### src/rtl/fractal_sync_cam_sched.sv
// -----------------------------------------------------------------------------
// fractal_sync_cam_sched
//
// Request scheduler and rendezvous tracker in front of fractal_sync_mp_cam.
// Each of N_REQ requester slots runs a small IDLE/PEND/WAIT/DONE FSM. PEND
// slots are granted round-robin onto the N_PORTS CAM ports. A grant that hits
// in the CAM completes the rendezvous for both the granted slot and the WAIT
// slot that holds the same signature. A grant that misses stores its
// signature if a CAM line is free. Otherwise it retries on a later cycle.
//
// Ports:
//   clk_i, rst_i      clock, asynchronous active-high reset
//   req_valid_i       per-slot request valid
//   req_sig_i         per-slot signature, slot s at [s*SIG_WIDTH +: SIG_WIDTH]
//   req_ready_o       per-slot: slot is IDLE and can accept a request
//   rsp_valid_o       per-slot one-cycle pulse when the rendezvous completes
//   cam_sig_o         per-port lookup/store signature (0 when the port is idle)
//   cam_write_o       per-port store strobe
//   cam_present_i     per-port CAM hit, combinational in the grant cycle
//   occupancy_o       number of CAM lines holding a waiting signature
//   stat_hits_o       saturating hit counter (0 unless stats are enabled)
//   stat_stores_o     saturating store counter (0 unless stats are enabled)
//
// Optional feature: define FRACTAL_SYNC_CAM_SCHED_STATS_EN to enable the
// hit/store statistics counters. Without it, both stat ports are tied to 0.
// -----------------------------------------------------------------------------
module fractal_sync_cam_sched #(
  parameter int SIG_WIDTH = 8,
  parameter int N_REQ     = 4,
  parameter int N_PORTS   = 2,
  parameter int N_LINES   = 2
) (
  input  logic                           clk_i,
  input  logic                           rst_i,
  input  logic [N_REQ-1:0]               req_valid_i,
  input  logic [N_REQ*SIG_WIDTH-1:0]     req_sig_i,
  output logic [N_REQ-1:0]               req_ready_o,
  output logic [N_REQ-1:0]               rsp_valid_o,
  output logic [N_PORTS*SIG_WIDTH-1:0]   cam_sig_o,
  output logic [N_PORTS-1:0]             cam_write_o,
  input  logic [N_PORTS-1:0]             cam_present_i,
  output logic [$clog2(N_LINES+1)-1:0]   occupancy_o,
  output logic [31:0]                    stat_hits_o,
  output logic [31:0]                    stat_stores_o
);

  localparam int OCC_W  = $clog2(N_LINES + 1);
  localparam int PTR_W  = (N_REQ > 1) ? $clog2(N_REQ) : 1;
  localparam int GCNT_W = $clog2(N_PORTS + 1);
  localparam logic [PTR_W:0] N_REQ_W = (PTR_W + 1)'(N_REQ);

  typedef enum logic [1:0] {S_IDLE, S_PEND, S_WAIT, S_DONE} slot_state_e;

  slot_state_e          state_q [N_REQ];
  slot_state_e          state_d [N_REQ];
  logic [SIG_WIDTH-1:0] sig_q   [N_REQ];
  logic [SIG_WIDTH-1:0] sig_d   [N_REQ];
  logic [PTR_W-1:0]     rr_ptr_q, rr_ptr_d;
  logic [OCC_W-1:0]     occ_q, occ_d;

  // Per-port grant information produced by the arbiter.
  logic                 grant_vld  [N_PORTS];
  logic [PTR_W-1:0]     grant_slot [N_PORTS];
  logic [SIG_WIDTH-1:0] grant_sig  [N_PORTS];
  logic [N_PORTS-1:0]   port_hit;
  logic [N_PORTS-1:0]   port_store;
  logic [GCNT_W-1:0]    n_hit;
  logic [GCNT_W-1:0]    n_store;

  // ---------------------------------------------------------------------------
  // State registers
  // ---------------------------------------------------------------------------
  // NOTE: sequential state uses non-blocking assignments so every flop samples
  // the pre-edge value of every other flop, independent of process order.
  always_ff @(posedge clk_i or posedge rst_i) begin
    if (rst_i) begin
      for (int s = 0; s < N_REQ; s++) state_q[s] <= S_IDLE;
      rr_ptr_q <= '0;
      occ_q    <= '0;
    end else begin
      for (int s = 0; s < N_REQ; s++) state_q[s] <= state_d[s];
      rr_ptr_q <= rr_ptr_d;
      occ_q    <= occ_d;
    end
  end

  // NOTE: the signature registers are deliberately left without reset. A
  // slot's signature is only observed once the slot has left IDLE, and
  // leaving IDLE always reloads it.
  always_ff @(posedge clk_i) begin
    for (int s = 0; s < N_REQ; s++) sig_q[s] <= sig_d[s];
  end

  // ---------------------------------------------------------------------------
  // Round-robin arbiter with same-signature de-duplication
  // ---------------------------------------------------------------------------
  always_comb begin
    logic [GCNT_W-1:0] n_grant;
    logic [PTR_W:0]    sum;
    logic [PTR_W-1:0]  idx;
    logic              dup;
    // NOTE: every signal written here gets a default first, so no path can
    // leave it unassigned and infer a latch.
    n_grant  = '0;
    sum      = '0;
    idx      = '0;
    dup      = 1'b0;
    rr_ptr_d = rr_ptr_q;
    for (int k = 0; k < N_PORTS; k++) begin
      grant_vld[k]  = 1'b0;
      grant_slot[k] = '0;
      grant_sig[k]  = '0;
    end
    for (int i = 0; i < N_REQ; i++) begin
      // Visit slots in rotated order, starting at the round-robin pointer.
      sum = {1'b0, rr_ptr_q} + (PTR_W + 1)'(i);
      if (sum >= N_REQ_W) sum = sum - N_REQ_W;
      idx = sum[PTR_W-1:0];
      // A second slot with an already-granted signature must wait. It will
      // then find the first slot's stored signature and hit.
      dup = 1'b0;
      for (int k = 0; k < N_PORTS; k++) begin
        if (grant_vld[k] && grant_sig[k] == sig_q[idx]) dup = 1'b1;
      end
      if (state_q[idx] == S_PEND && !dup && n_grant < GCNT_W'(N_PORTS)) begin
        for (int k = 0; k < N_PORTS; k++) begin
          if (GCNT_W'(k) == n_grant) begin
            grant_vld[k]  = 1'b1;
            grant_slot[k] = idx;
            grant_sig[k]  = sig_q[idx];
          end
        end
        n_grant  = n_grant + 1'b1;
        rr_ptr_d = (idx == PTR_W'(N_REQ - 1)) ? '0 : idx + 1'b1;
      end
    end
  end

  // ---------------------------------------------------------------------------
  // Port resolution: hits, and stores limited by free CAM lines
  // ---------------------------------------------------------------------------
  always_comb begin
    n_hit      = '0;
    n_store    = '0;
    port_hit   = '0;
    port_store = '0;
    for (int k = 0; k < N_PORTS; k++) begin
      if (grant_vld[k]) begin
        if (cam_present_i[k]) begin
          port_hit[k] = 1'b1;
          n_hit       = n_hit + 1'b1;
        end else if (int'(occ_q) + int'(n_store) < N_LINES) begin
          // Lines freed by same-cycle hits are not reused until next cycle.
          port_store[k] = 1'b1;
          n_store       = n_store + 1'b1;
        end
      end
    end
  end

  // ---------------------------------------------------------------------------
  // Next-state logic for every slot FSM and the occupancy count
  // ---------------------------------------------------------------------------
  always_comb begin
    for (int s = 0; s < N_REQ; s++) begin
      state_d[s] = state_q[s];
      sig_d[s]   = sig_q[s];
      case (state_q[s])
        S_IDLE: begin
          if (req_valid_i[s]) begin
            sig_d[s]   = req_sig_i[s*SIG_WIDTH +: SIG_WIDTH];
            state_d[s] = S_PEND;
          end
        end
        S_PEND: begin
          for (int k = 0; k < N_PORTS; k++) begin
            if (grant_vld[k] && grant_slot[k] == PTR_W'(s)) begin
              if (port_hit[k])        state_d[s] = S_DONE;
              else if (port_store[k]) state_d[s] = S_WAIT;
            end
          end
        end
        S_WAIT: begin
          // Stored signatures are unique, so at most one WAIT slot matches.
          for (int k = 0; k < N_PORTS; k++) begin
            if (port_hit[k] && grant_sig[k] == sig_q[s]) state_d[s] = S_DONE;
          end
        end
        S_DONE:  state_d[s] = S_IDLE;
        default: state_d[s] = S_IDLE;
      endcase
    end
    occ_d = occ_q + OCC_W'(n_store) - OCC_W'(n_hit);
  end

  // ---------------------------------------------------------------------------
  // Outputs
  // ---------------------------------------------------------------------------
  always_comb begin
    for (int s = 0; s < N_REQ; s++) begin
      req_ready_o[s] = (state_q[s] == S_IDLE);
      rsp_valid_o[s] = (state_q[s] == S_DONE);
    end
    for (int k = 0; k < N_PORTS; k++) begin
      cam_sig_o[k*SIG_WIDTH +: SIG_WIDTH] = grant_sig[k];
      cam_write_o[k]                      = port_store[k];
    end
    occupancy_o = occ_q;
  end

  // ---------------------------------------------------------------------------
  // Optional statistics
  // ---------------------------------------------------------------------------
`ifdef FRACTAL_SYNC_CAM_SCHED_STATS_EN
  logic [31:0] stat_hits_q, stat_hits_d;
  logic [31:0] stat_stores_q, stat_stores_d;

  always_comb begin
    logic [32:0] hits_sum;
    logic [32:0] stores_sum;
    hits_sum      = {1'b0, stat_hits_q} + 33'(n_hit);
    stores_sum    = {1'b0, stat_stores_q} + 33'(n_store);
    stat_hits_d   = hits_sum[32] ? '1 : hits_sum[31:0];
    stat_stores_d = stores_sum[32] ? '1 : stores_sum[31:0];
  end

  always_ff @(posedge clk_i or posedge rst_i) begin
    if (rst_i) begin
      stat_hits_q   <= '0;
      stat_stores_q <= '0;
    end else begin
      stat_hits_q   <= stat_hits_d;
      stat_stores_q <= stat_stores_d;
    end
  end

  assign stat_hits_o   = stat_hits_q;
  assign stat_stores_o = stat_stores_q;
`else
  assign stat_hits_o   = '0;
  assign stat_stores_o = '0;
`endif

endmodule
### config.mk
export PLATFORM = ihp-sg13g2
export DESIGN_NAME = fractal_sync_cam_sched
export DESIGN_NICKNAME = d
export VERILOG_FILES = /design/src/rtl/fractal_sync_cam_sched.sv
export SDC_FILE = /design/constraint.sdc
export NUM_CORES = 1
export LEC_CHECK = 0
export BUFFER_PORTS_ARGS = -buffer_cell sg13g2_buf_2
export CORE_MARGIN = 25
export CORE_UTILIZATION = 40
export CTS_CLUSTER_SIZE = 4
export DETAILED_ROUTE_END_ITERATION = 10
export PLACE_DENSITY = 0.6
export REMOVE_ABC_BUFFERS = 1
export SETUP_SLACK_MARGIN = 0.5
export SYNTH_ARGS = -nofsm -noshare
export SYNTH_HDL_FRONTEND = slang
export SYNTH_SLANG_ARGS = --single-unit
### constraint.sdc
create_clock -name clk_i -period 3.5 [get_ports clk_i]
set_input_delay 0.35 -clock clk_i [delete_from_list [all_inputs] [get_ports clk_i]]
set_output_delay 0.35 -clock clk_i [all_outputs]
set_load 0.005 [all_outputs]
==> flow_summary_export.csv, run 1 <==
group,metric,value,unit
status,outcome,"completed",
timing,hold_violations,0,
critical_path,crit_top_cell,"buf_1",
synthesis,syn_area_per_cell,14.0,sq um
critical_path,r2r-start,"rr_ptr_q[1]",
floorplan,start_util,40.8,%
clock_network,cts_tree,"done",
detailed_routing,drc,0,
global_routing,grt_pass1_wl,47400,microns
detailed_routing,drt_iter0_drc,559,
timing,rsz0062_at_grt,"true",
clock_network,root_buffer,"buf_8",
critical_path,cp-end-kind,"flip-flop",
floorplan,dieHeight,223,microns
synthesis,yosysSeqAreaShare,18.0,%
clock_network,clk_latency,180,ps
critical_path,path_buf_inv,21,
placement,gp_congestion,0.597,
hold_path,min_to,"sig_q[0][6]",
floorplan,tap_cells,0,
detailed_routing,dr.pass1.iters,5,
placement,dp_hpwl,27000,microns
floorplan,fp.dieW,223,microns
floorplan,rows,45,
synthesis,synth_cell_types,43,
timing,max-slew-margin-rel,77.5,%
layout,diodes,0,
critical_path,slowest_delay,310,ps
global_routing,antenna_found_initial,0,
critical_path,cp.arrival,3100,ps
hold_path,whs_path_depth,1,
run,cap_violations,0,
detailed_routing,wl,34200,microns
timing,drv_fanout,0,
clock_network,cts_max_level,3,
critical_path,rr_worst_depth,27,
synthesis,yosys_warnings,1,
detailed_routing,num_vias,6795,
detailed_routing,post_drt_wl_per_cell,32.5,microns
clock_network,cts_hold_buf,0,
placement,portBuffers,67,
timing,min_period,3040,ps
timing,fmax,329,MHz
timing,finalSetupViolations,0,
critical_path,crit_path_top_delay_cell,"mux4_1",
critical_path,worstReg2RegEnd,"state_q[4]",
timing,report.final.slew_viol_count,0,
floorplan,io_pins,132,
critical_path,cp-start-kind,"flip-flop",
layout,final_util,46.0,%
timing,tightest_slew,564,ps
floorplan,die-area,49700,sq um
global_routing,overflow,0,
synthesis,syn_area,11900,sq um
detailed_routing,drt.antenna.violating_nets,0,
timing,skew,4.22,ps
layout,area_growth,12.8,%
hold_path,hold_class,"reg -> reg",
floorplan,core-area,29300,sq um
global_routing,grt_use_total,8.63,%
global_routing,grt_pass1_vias,6295,
clock_network,clock-sinks,44,
critical_path,required,3560,ps
critical_path,crit_type,"reg -> reg",
detailed_routing,vias_per_cell,6.46,
layout,drive_gt1_share,18.0,%
layout,fin_nets,1090,
synthesis,postSynthCellCount,852,
hold_path,worstHoldStart,"sig_q[0][6]",
critical_path,ff2ff_setup_slack,460,ps
critical_path,cp_top_family,"buffers and inverters",
global_routing,grt_max_degree,9,
synthesis,ys.flop_type,"dfrbpq_1",
clock_network,cts_made_buffers,9,
clock_network,clk_path_buf_depth,2,
timing,finalCritPeriodShare,86.8,%
clock_network,path_clk_slew,30,ps
critical_path,critPathMaxFanout,8,
synthesis,ys_ff_latch,44,
-- metal layers --
metal	GRT usage, %	vias to the layer above	routed length (microns)
Metal1	-	3244	-
Metal2	21.0	3139	16200
Metal3	13.6	402	14800
Metal4	0.760	10	3180
Metal5	0	-	65
-- sequential cells by signal (all words and copies together) (netlist names) --
| register | flops |
|---|---|
| state_q | 8 |
| sig_q | 32 |
| rr_ptr_q | 2 |
| occupancy_o | 2 |
-- layout by cell type (no fill, tap or decap), types with 4 or more instances in the layout --
cell	n
mux2_2	11
nor4_1	5
nand3_1	26
a21o_1	15
and2_1	21
buf_1	129
a21oi_2	13
nor2b_2	5
xnor2_1	72
tielo	64
dfrbpq_2	4
tiehi	32
inv_1	53
mux4_1	24
buf_4	11
a22oi_1	35
a221oi_1	24
o21ai_1	36
or2_1	5
dfrbpq_1	40
nor3_1	9
nor4_2	7
xor2_1	20
nor2_1	41
nand2_1	45
nand4_1	17
buf_8	24
mux2_1	69
nand3b_1	5
buf_2	95
a21oi_1	39
nor2b_1	13
nand2b_1	15
-- worst max-delay path by stage --
| stage | from | end | slack, ps | cells past startpoint |
|---|---|---|---|---|
| global route | rr_ptr_q[1] | state_q[4] | 350 | 27 |
| detailed placement | rr_ptr_q[1] | state_q[4] | -40 | 17 |
| floorplan | rr_ptr_q[0] | state_q[2] | -670 | 13 |
| CTS | state_q[2] | state_q[0] | 500 | 17 |
| global placement | rr_ptr_q[1] | state_q[4] | -100 | 18 |
| finish | rr_ptr_q[1] | state_q[4] | 460 | 27 |
-- cells in the mapped netlist (26+ instances only) --
| master | number | share of area [%] |
|---|---|---|
| a21oi_1 | 39 | 3.0 |
| o21ai_1 | 36 | 2.7 |
| nor2_1 | 43 | 2.6 |
| buf_1 | 102 | 6.2 |
| mux2_1 | 74 | 11 |
| dfrbpq_1 | 44 | 18 |
| nand3_1 | 26 | 2.0 |
| xnor2_1 | 72 | 8.7 |
| inv_1 | 52 | 2.4 |
| a22oi_1 | 35 | 3.2 |
| nand2_1 | 45 | 2.7 |
-- through the flow --
stage	worst slack (ps)	std cells	setup TNS (ps)	hold WS (ps)	instance area, sq um
6_report	460	1052	0	315	13500
5_1_grt	350	1052	0	336	13500
4_1_cts	502	967	0	321	12600
3_5_place_dp	-41.7	932	-41.7	309	12000
3_3_place_gp	-98.8	932	-110	311	12000
2_1_floorplan	-675	789	-6750	340	10800
-- worst reg2reg max path, stage by stage, from the launching register on --
cell	delay (ps)
dfrbpq_2	190
buf_8	100
buf_8	100
buf_4	120
mux4_1	310
buf_1	110
buf_1	80
buf_1	80
buf_1	80
buf_1	70
buf_1	70
buf_1	80
buf_1	70
buf_1	60
buf_1	60
buf_1	60
buf_1	70
buf_1	70
buf_1	60
buf_1	60
buf_1	70
buf_1	70
o21ai_1	140
buf_8	130
xnor2_1	100
nand4_1	190
or4_1	230
a21oi_1	60
-- final cells by class --
class	instances	area, sq um
clock buffers	9	212
clock inverters	4	21.8
fillers	1826	15800
inverters	54	318
multi-input cells	595	7760
flip-flops and latches	44	2160
tie cells	96	697
repair buffers	250	2310
-- repair_timing --
action                     CTS  global route
hold endpoints to repair     0             0
gates resized for setup     19            57
setup endpoints to repair   25            26
setup buffers               22            85
pin swaps                   14            39
-- logic make-up after synthesis --
family	count (synthesis)	synth area share, %
other	2	0.122
buffers and inverters	211	17.6
DFF	44	18.0
xor gates and xnor gates	92	11.2
and+or+nand+nor	234	17.8
AOI/OAI and AO/OA	165	15.3
muxes	104	19.9
Power of run 1 is left out: the tool's default activity adds up to more than one toggle a clock period on the data nets, which glitch-free logic cannot reach.
==> inputs of run 2 (changes only) <==
--- a/config.mk
+++ b/config.mk
@@ -12,2 +12,3 @@
 export DETAILED_ROUTE_END_ITERATION = 10
+export GPL_TIMING_DRIVEN = 1
 export PLACE_DENSITY = 0.6
==> constraint.sdc (replaced) <==
create_clock -name clk_i -period 3.5 [get_ports clk_i]
set_input_delay 0.175 -clock clk_i [delete_from_list [all_inputs] [get_ports clk_i]]
set_output_delay 0.175 -clock clk_i [all_outputs]
set_load 0.005 [all_outputs]
==> run 2 against run 1 <==
Routed wire length up 1.2%; die area unchanged; design area is 2.3% lower; sequential cell count is the same; fmax increased by 4.3%; global-route usage increased by 0.36 points; cell count down 2.9%; sequential share of layout area increased by 0.37 points; first-iteration DRC count fell by 4.1%; core utilization fell by 1.1 points.
==> flow_summary_export.csv, run 2 (synthesis results as in run 1) <==
group,metric,value,unit
timing,hold_ws,187,ps
floorplan,fp.dieW,223,microns
placement,portBuffers,67,
placement,gp_congestion,0.557,
layout,diodes,0,
critical_path,r2r-start,"rr_ptr_q[0]",
detailed_routing,wl_metal2,16200,microns
detailed_routing,num_vias,6654,
layout,seq_area,2160,sq um
layout,fin_area,13200,sq um
clock_network,root_buffer,"buf_8",
critical_path,crit_type,"reg -> reg",
layout,layout.cells.most_common,"buf_1",
timing,min_period,2920,ps
placement,dp_hpwl,27900,microns
global_routing,grt_pass1_vias,6449,
critical_path,cp-end-kind,"flip-flop",
clock_network,cts_max_level,3,
floorplan,dieHeight,223,microns
placement,placed_cell_area,12100,sq um
critical_path,cp-start-kind,"flip-flop",
layout,regMostFlops,"sig_q",
hold_path,whs_path_depth,2,
hold_path,worstHoldStart,"req_sig_i[21]",
detailed_routing,metal4_length,3080,microns
hold_path,hold_class,"in -> reg",
layout,multi_input_area,7750,sq um
detailed_routing,drt_iter0_drc,536,
timing,finalCritPeriodShare,83.3,%
floorplan,rows,45,
critical_path,critPathMaxFanout,8,
timing,tightest_slew,571,ps
timing,report.final.slew_viol_count,0,
timing,skew,4.72,ps
timing,fmax,343,MHz
timing,hold_violations,0,
floorplan,tap_cells,0,
clock_network,path_clk_slew,30,ps
critical_path,rr_worst_depth,17,
layout,layout_common_cells,"buf_1 (104), buf_2 (96), xnor2_1 (72)",
clock_network,clk_path_buf_depth,2,
global_routing,grt_max_degree,9,
run,cap_violations,0,
detailed_routing,dr.pass1.iters,5,
floorplan,io_pins,132,
status,outcome,"completed",
layout,fin_nets,1060,
layout,drive_gt1_share,17.8,%
floorplan,start_util,40.8,%
clock_network,clock-sinks,44,
critical_path,required,3550,ps
timing,finalSetupViolations,0,
floorplan,core-area,29300,sq um
critical_path,ff2ff_setup_slack,580,ps
detailed_routing,drc,0,
global_routing,grt_use_total,8.99,%
layout,largest_reg_flops,32,
detailed_routing,wl,34600,microns
clock_network,cts_tree,"done",
timing,max-slew-margin-rel,77.2,%
layout,reg_top3,"sig_q x32, state_q x8",
clock_network,cts_made_buffers,9,
global_routing,overflow,0,
layout,fillers,1863,
detailed_routing,post_drt_wl_per_cell,33.8,microns
global_routing,grt_pass1_wl,49300,microns
clock_network,clk_latency,180,ps
hold_path,min_to,"sig_q[2][5]",
timing,drv_fanout,0,
detailed_routing,dr_wl_metal3,15200,microns
timing,rsz0062_at_grt,"false",
detailed_routing,vias_per_cell,6.51,
critical_path,worstReg2RegEnd,"state_q[6]",
global_routing,antenna_found_initial,0,
critical_path,cp.arrival,2970,ps
layout,area_growth,10.2,%
floorplan,die-area,49700,sq um
detailed_routing,drt.antenna.violating_nets,0,
[run 2: cell types whose count changed in the layout (fill, tap and decap cells not counted), moves of 2 or more]
cell | previous run | this run
buf_4 | 11 | 9
buf_1 | 129 | 104
nor4_1 | 5 | 7
nor4_2 | 7 | 5
nand2_1 | 45 | 42
inv_1 | 53 | 55
inv_2 | 3 | 1
nand2_2 | 2 | 5
buf_8 | 24 | 20
[run 2: worst max path at each step]
stage / from / end / slack [ps] / cells after the start
3_3_place_gp: rr_ptr_q[1] / state_q[2] / 60 / 17
2_1_floorplan: rr_ptr_q[0] / state_q[2] / -670 / 13
4_1_cts: rr_ptr_q[1] / state_q[6] / 520 / 18
5_1_grt: state_q[6] / state_q[6] / 430 / 17
6_report: rr_ptr_q[0] / state_q[6] / 580 / 17
3_5_place_dp: rr_ptr_q[0] / state_q[2] / 30 / 15
[run 2: critical path, stage by stage, from the launching register on]
cell and delay, ps:
dfrbpq_2 240, buf_8 110, buf_4 140, buf_1 130
mux2_1 210, a21o_1 150, and3_1 100, nor4_1 160
and4_1 210, a21o_1 170, nand2_2 80, a21o_2 210
o21ai_1 130, buf_2 160, xnor2_1 110, nand3_1 150
or4_1 220, a22oi_1 90
[run 2: stage by stage]
step | setup TNS, ps | setup slack, ps | util, % | instances
floorplan | -4280 | -675 | - | 789
global placement | 0 | 55.9 | 41.1 | 934
detailed placement | 0 | 25.0 | 41.1 | 934
CTS | 0 | 517 | 42.8 | 971
global route | 0 | 429 | 44.9 | 1022
finish | 0 | 585 | 44.9 | 1022
[run 2: per-layer routing]
layer | share of wire [%] | global-route usage (%)
Metal3 | 44 | 14.3
Metal5 | 0.13 | 0
Metal4 | 8.9 | 1.15
Metal2 | 47 | 21.4
[run 2: final cells by class]
type / count / area share (%)
multi-input cells: 595 / 58.9
clock inverters: 4 / 0.165
clock buffers: 9 / 1.61
repair buffers: 220 / 15.3
flip-flops and latches: 44 / 16.4
inverters: 54 / 2.33
tie cells: 96 / 5.29
[run 2: timing repair]
item | CTS | global route
resized for setup | 11 | 48
hold buffers | 0 | 0
endpoints found under the hold margin | 0 | 0
pin swaps | 10 | 25
setup buffers | 24 | 51
endpoints found under the setup margin | 17 | 21
Power of run 2 is left out for the same reason.
==> inputs of run 3 (changes only) <==
Settings changed: PLACE_DENSITY 0.6 to 0.62.
Clock period 3.5 ns to 2.66 ns, I/O delays scaled along.
==> run 3 against run 2 <==
The run now ends with negative setup slack unresolved; core utilization is 7.9 points higher; design area grew 18%; non-clock buffer count up 202; critical path depth up 4; largest cell class unchanged.
==> flow_summary_export.csv, run 3 (synthesis results as in run 1) <==
group,metric,value,unit
status,outcome,"complete, but fails checks",
status,violations,"negative setup slack",
critical_path,required,2710,ps
clock_network,path_clk_slew,30,ps
critical_path,cp_cell_sequence,"buf_16, buf_16, buf_16, buf_4, mux4_1, or2_1, mux2_1, a21o_1, a221oi_1, buf_2, o21ai_1, buf_1, a21o_2, a21o_2, o21ai_1, buf_2, buf_2, xnor2_1, nand4_1, or4_1, a22oi_1",
hold_path,worstHoldStart,"req_sig_i[14]",
layout,reg_top3,"sig_q x32, state_q x8",
layout,layout.cells.most_common,"buf_1",
layout,diodes,0,
timing,skew,6.91,ps
critical_path,critPathMaxFanout,7,
layout,drive_gt1_share,21.2,%
hold_path,hold_class,"in -> reg",
detailed_routing,dr.pass1.iters,5,
critical_path,crit_type,"reg -> reg",
timing,min_period,2920,ps
clock_network,cts_made_buffers,9,
layout,fin_nets,1262,
placement,dp_hpwl,30000,microns
critical_path,cp-start-kind,"flip-flop",
placement,placed_cell_area,14000,sq um
clock_network,cts_tree,"done",
floorplan,tap_cells,0,
detailed_routing,wl,36600,microns
layout,layout_common_cells,"buf_1 (245), buf_2 (124), mux2_1 (74)",
timing,report.final.slew_viol_count,0,
timing,fmax,342,MHz
critical_path,slowest_delay,260,ps
layout,seq_area,2160,sq um
clock_network,cts_max_level,3,
global_routing,antenna_found_initial,0,
clock_network,root_buffer,"buf_8",
global_routing,grt_pass1_wl,52100,microns
floorplan,dieHeight,223,microns
floorplan,core-area,29300,sq um
layout,fillers,1746,
critical_path,cp.arrival,2970,ps
timing,max-slew-margin-rel,78.4,%
detailed_routing,drc,0,
layout,fin_area,15500,sq um
timing,layout_setup_ws,-263,ps
floorplan,io_pins,132,
detailed_routing,num_vias,7406,
layout,largest_reg_flops,32,
timing,drv_fanout,0,
clock_network,clock-sinks,44,
layout,regMostFlops,"sig_q",
clock_network,clk_latency,180,ps
global_routing,grt_max_degree,9,
detailed_routing,drt_iter0_drc,614,
detailed_routing,drt.antenna.violating_nets,0,
timing,fin_setup_tns,-1900,ps
critical_path,critPathLaunch,"rr_ptr_q[0]",
detailed_routing,vias_per_cell,6.05,
floorplan,fp.dieW,223,microns
run,cap_violations,0,
timing,finalCritPeriodShare,110,%
floorplan,rows,45,
layout,multi_input_area,7810,sq um
critical_path,crit_path_top_delay_cell,"mux4_1",
floorplan,die-area,49700,sq um
placement,gp_congestion,0.655,
timing,rsz0062_at_grt,"true",
critical_path,path_buf_inv,8,
detailed_routing,post_drt_wl_per_cell,29.9,microns
global_routing,overflow,0,
critical_path,cp_top_family,"compound AO/OA/AOI/OAI gates",
global_routing,grt_pass1_vias,7103,
clock_network,clk_path_buf_depth,2,
timing,finalSetupViolations,16,
critical_path,r2r-start,"rr_ptr_q[0]",
global_routing,grt_use_total,9.39,%
floorplan,start_util,40.8,%
timing,tightest_slew,542,ps
critical_path,cp-end-kind,"flip-flop",
placement,portBuffers,67,
layout,area_growth,29.5,%
timing,hold_violations,0,
run 3: cell types whose count changed in the layout (fill, tap and decap cells not counted), moves of 3 or more:
cell / previous run / this run
nor2_1: 42 / 36
buf_16: 0 / 8
buf_1: 104 / 245
mux2_1: 69 / 74
inv_2: 1 / 7
a21oi_2: 13 / 17
nor2_2: 2 / 8
inv_1: 55 / 47
nand2_1: 42 / 39
a21oi_1: 39 / 35
mux2_2: 11 / 6
nand2_2: 5 / 8
buf_8: 20 / 45
buf_2: 96 / 124
run 3: metrics by stage:
stage / setup slack (ps) / hold slack, ps / instances / util [%]
after global placement: -324 / 325 / 1144 / 47.7
after CTS: -165 / 126 / 1203 / 51.3
after floorplan: -1510 / 264 / 789 / -
after global routing: -387 / 120 / 1224 / 52.8
after detailed placement: -551 / 326 / 1145 / 47.7
final: -263 / 146 / 1224 / 52.8
run 3: worst paths after layout:
kind	endpoint	slack [ps]	depth (start not counted)
setup / recovery	state_q[6]	-260	21
hold reg to reg	sig_q[1][7]	340	1
max in group asynchronous	state_q[6]	2060	3
min in group asynchronous	rr_ptr_q[0]	390	2
setup reg to reg	state_q[6]	-260	21
hold / removal	sig_q[1][6]	150	2
run 3: per-layer routing:
metal | wire [microns] | track usage (%)
Metal5 | 34 | 0
Metal3 | 15900 | 14.9
Metal4 | 2830 | 0.760
Metal2 | 17800 | 22.8
run 3: cell type report:
| type | count | share of cell area (%) |
|---|---|---|
| Multi-Input combinational cell | 595 | 50.4 |
| Timing Repair Buffer | 422 | 27.4 |
| Inverter | 54 | 2.17 |
| Tie cell | 96 | 4.50 |
| Clock inverter | 4 | 0.141 |
| Sequential cell | 44 | 13.9 |
| Clock buffer | 9 | 1.37 |
run 3: repair_timing:
item	4_1_cts	5_1_grt
setup endpoints to repair	30	30
gates resized for setup	78	42
endpoints found under the hold margin	0	0
pin swaps	45	44
hold buffers	0	0
setup buffers	45	21
Power of run 3 is left out for the same reason.
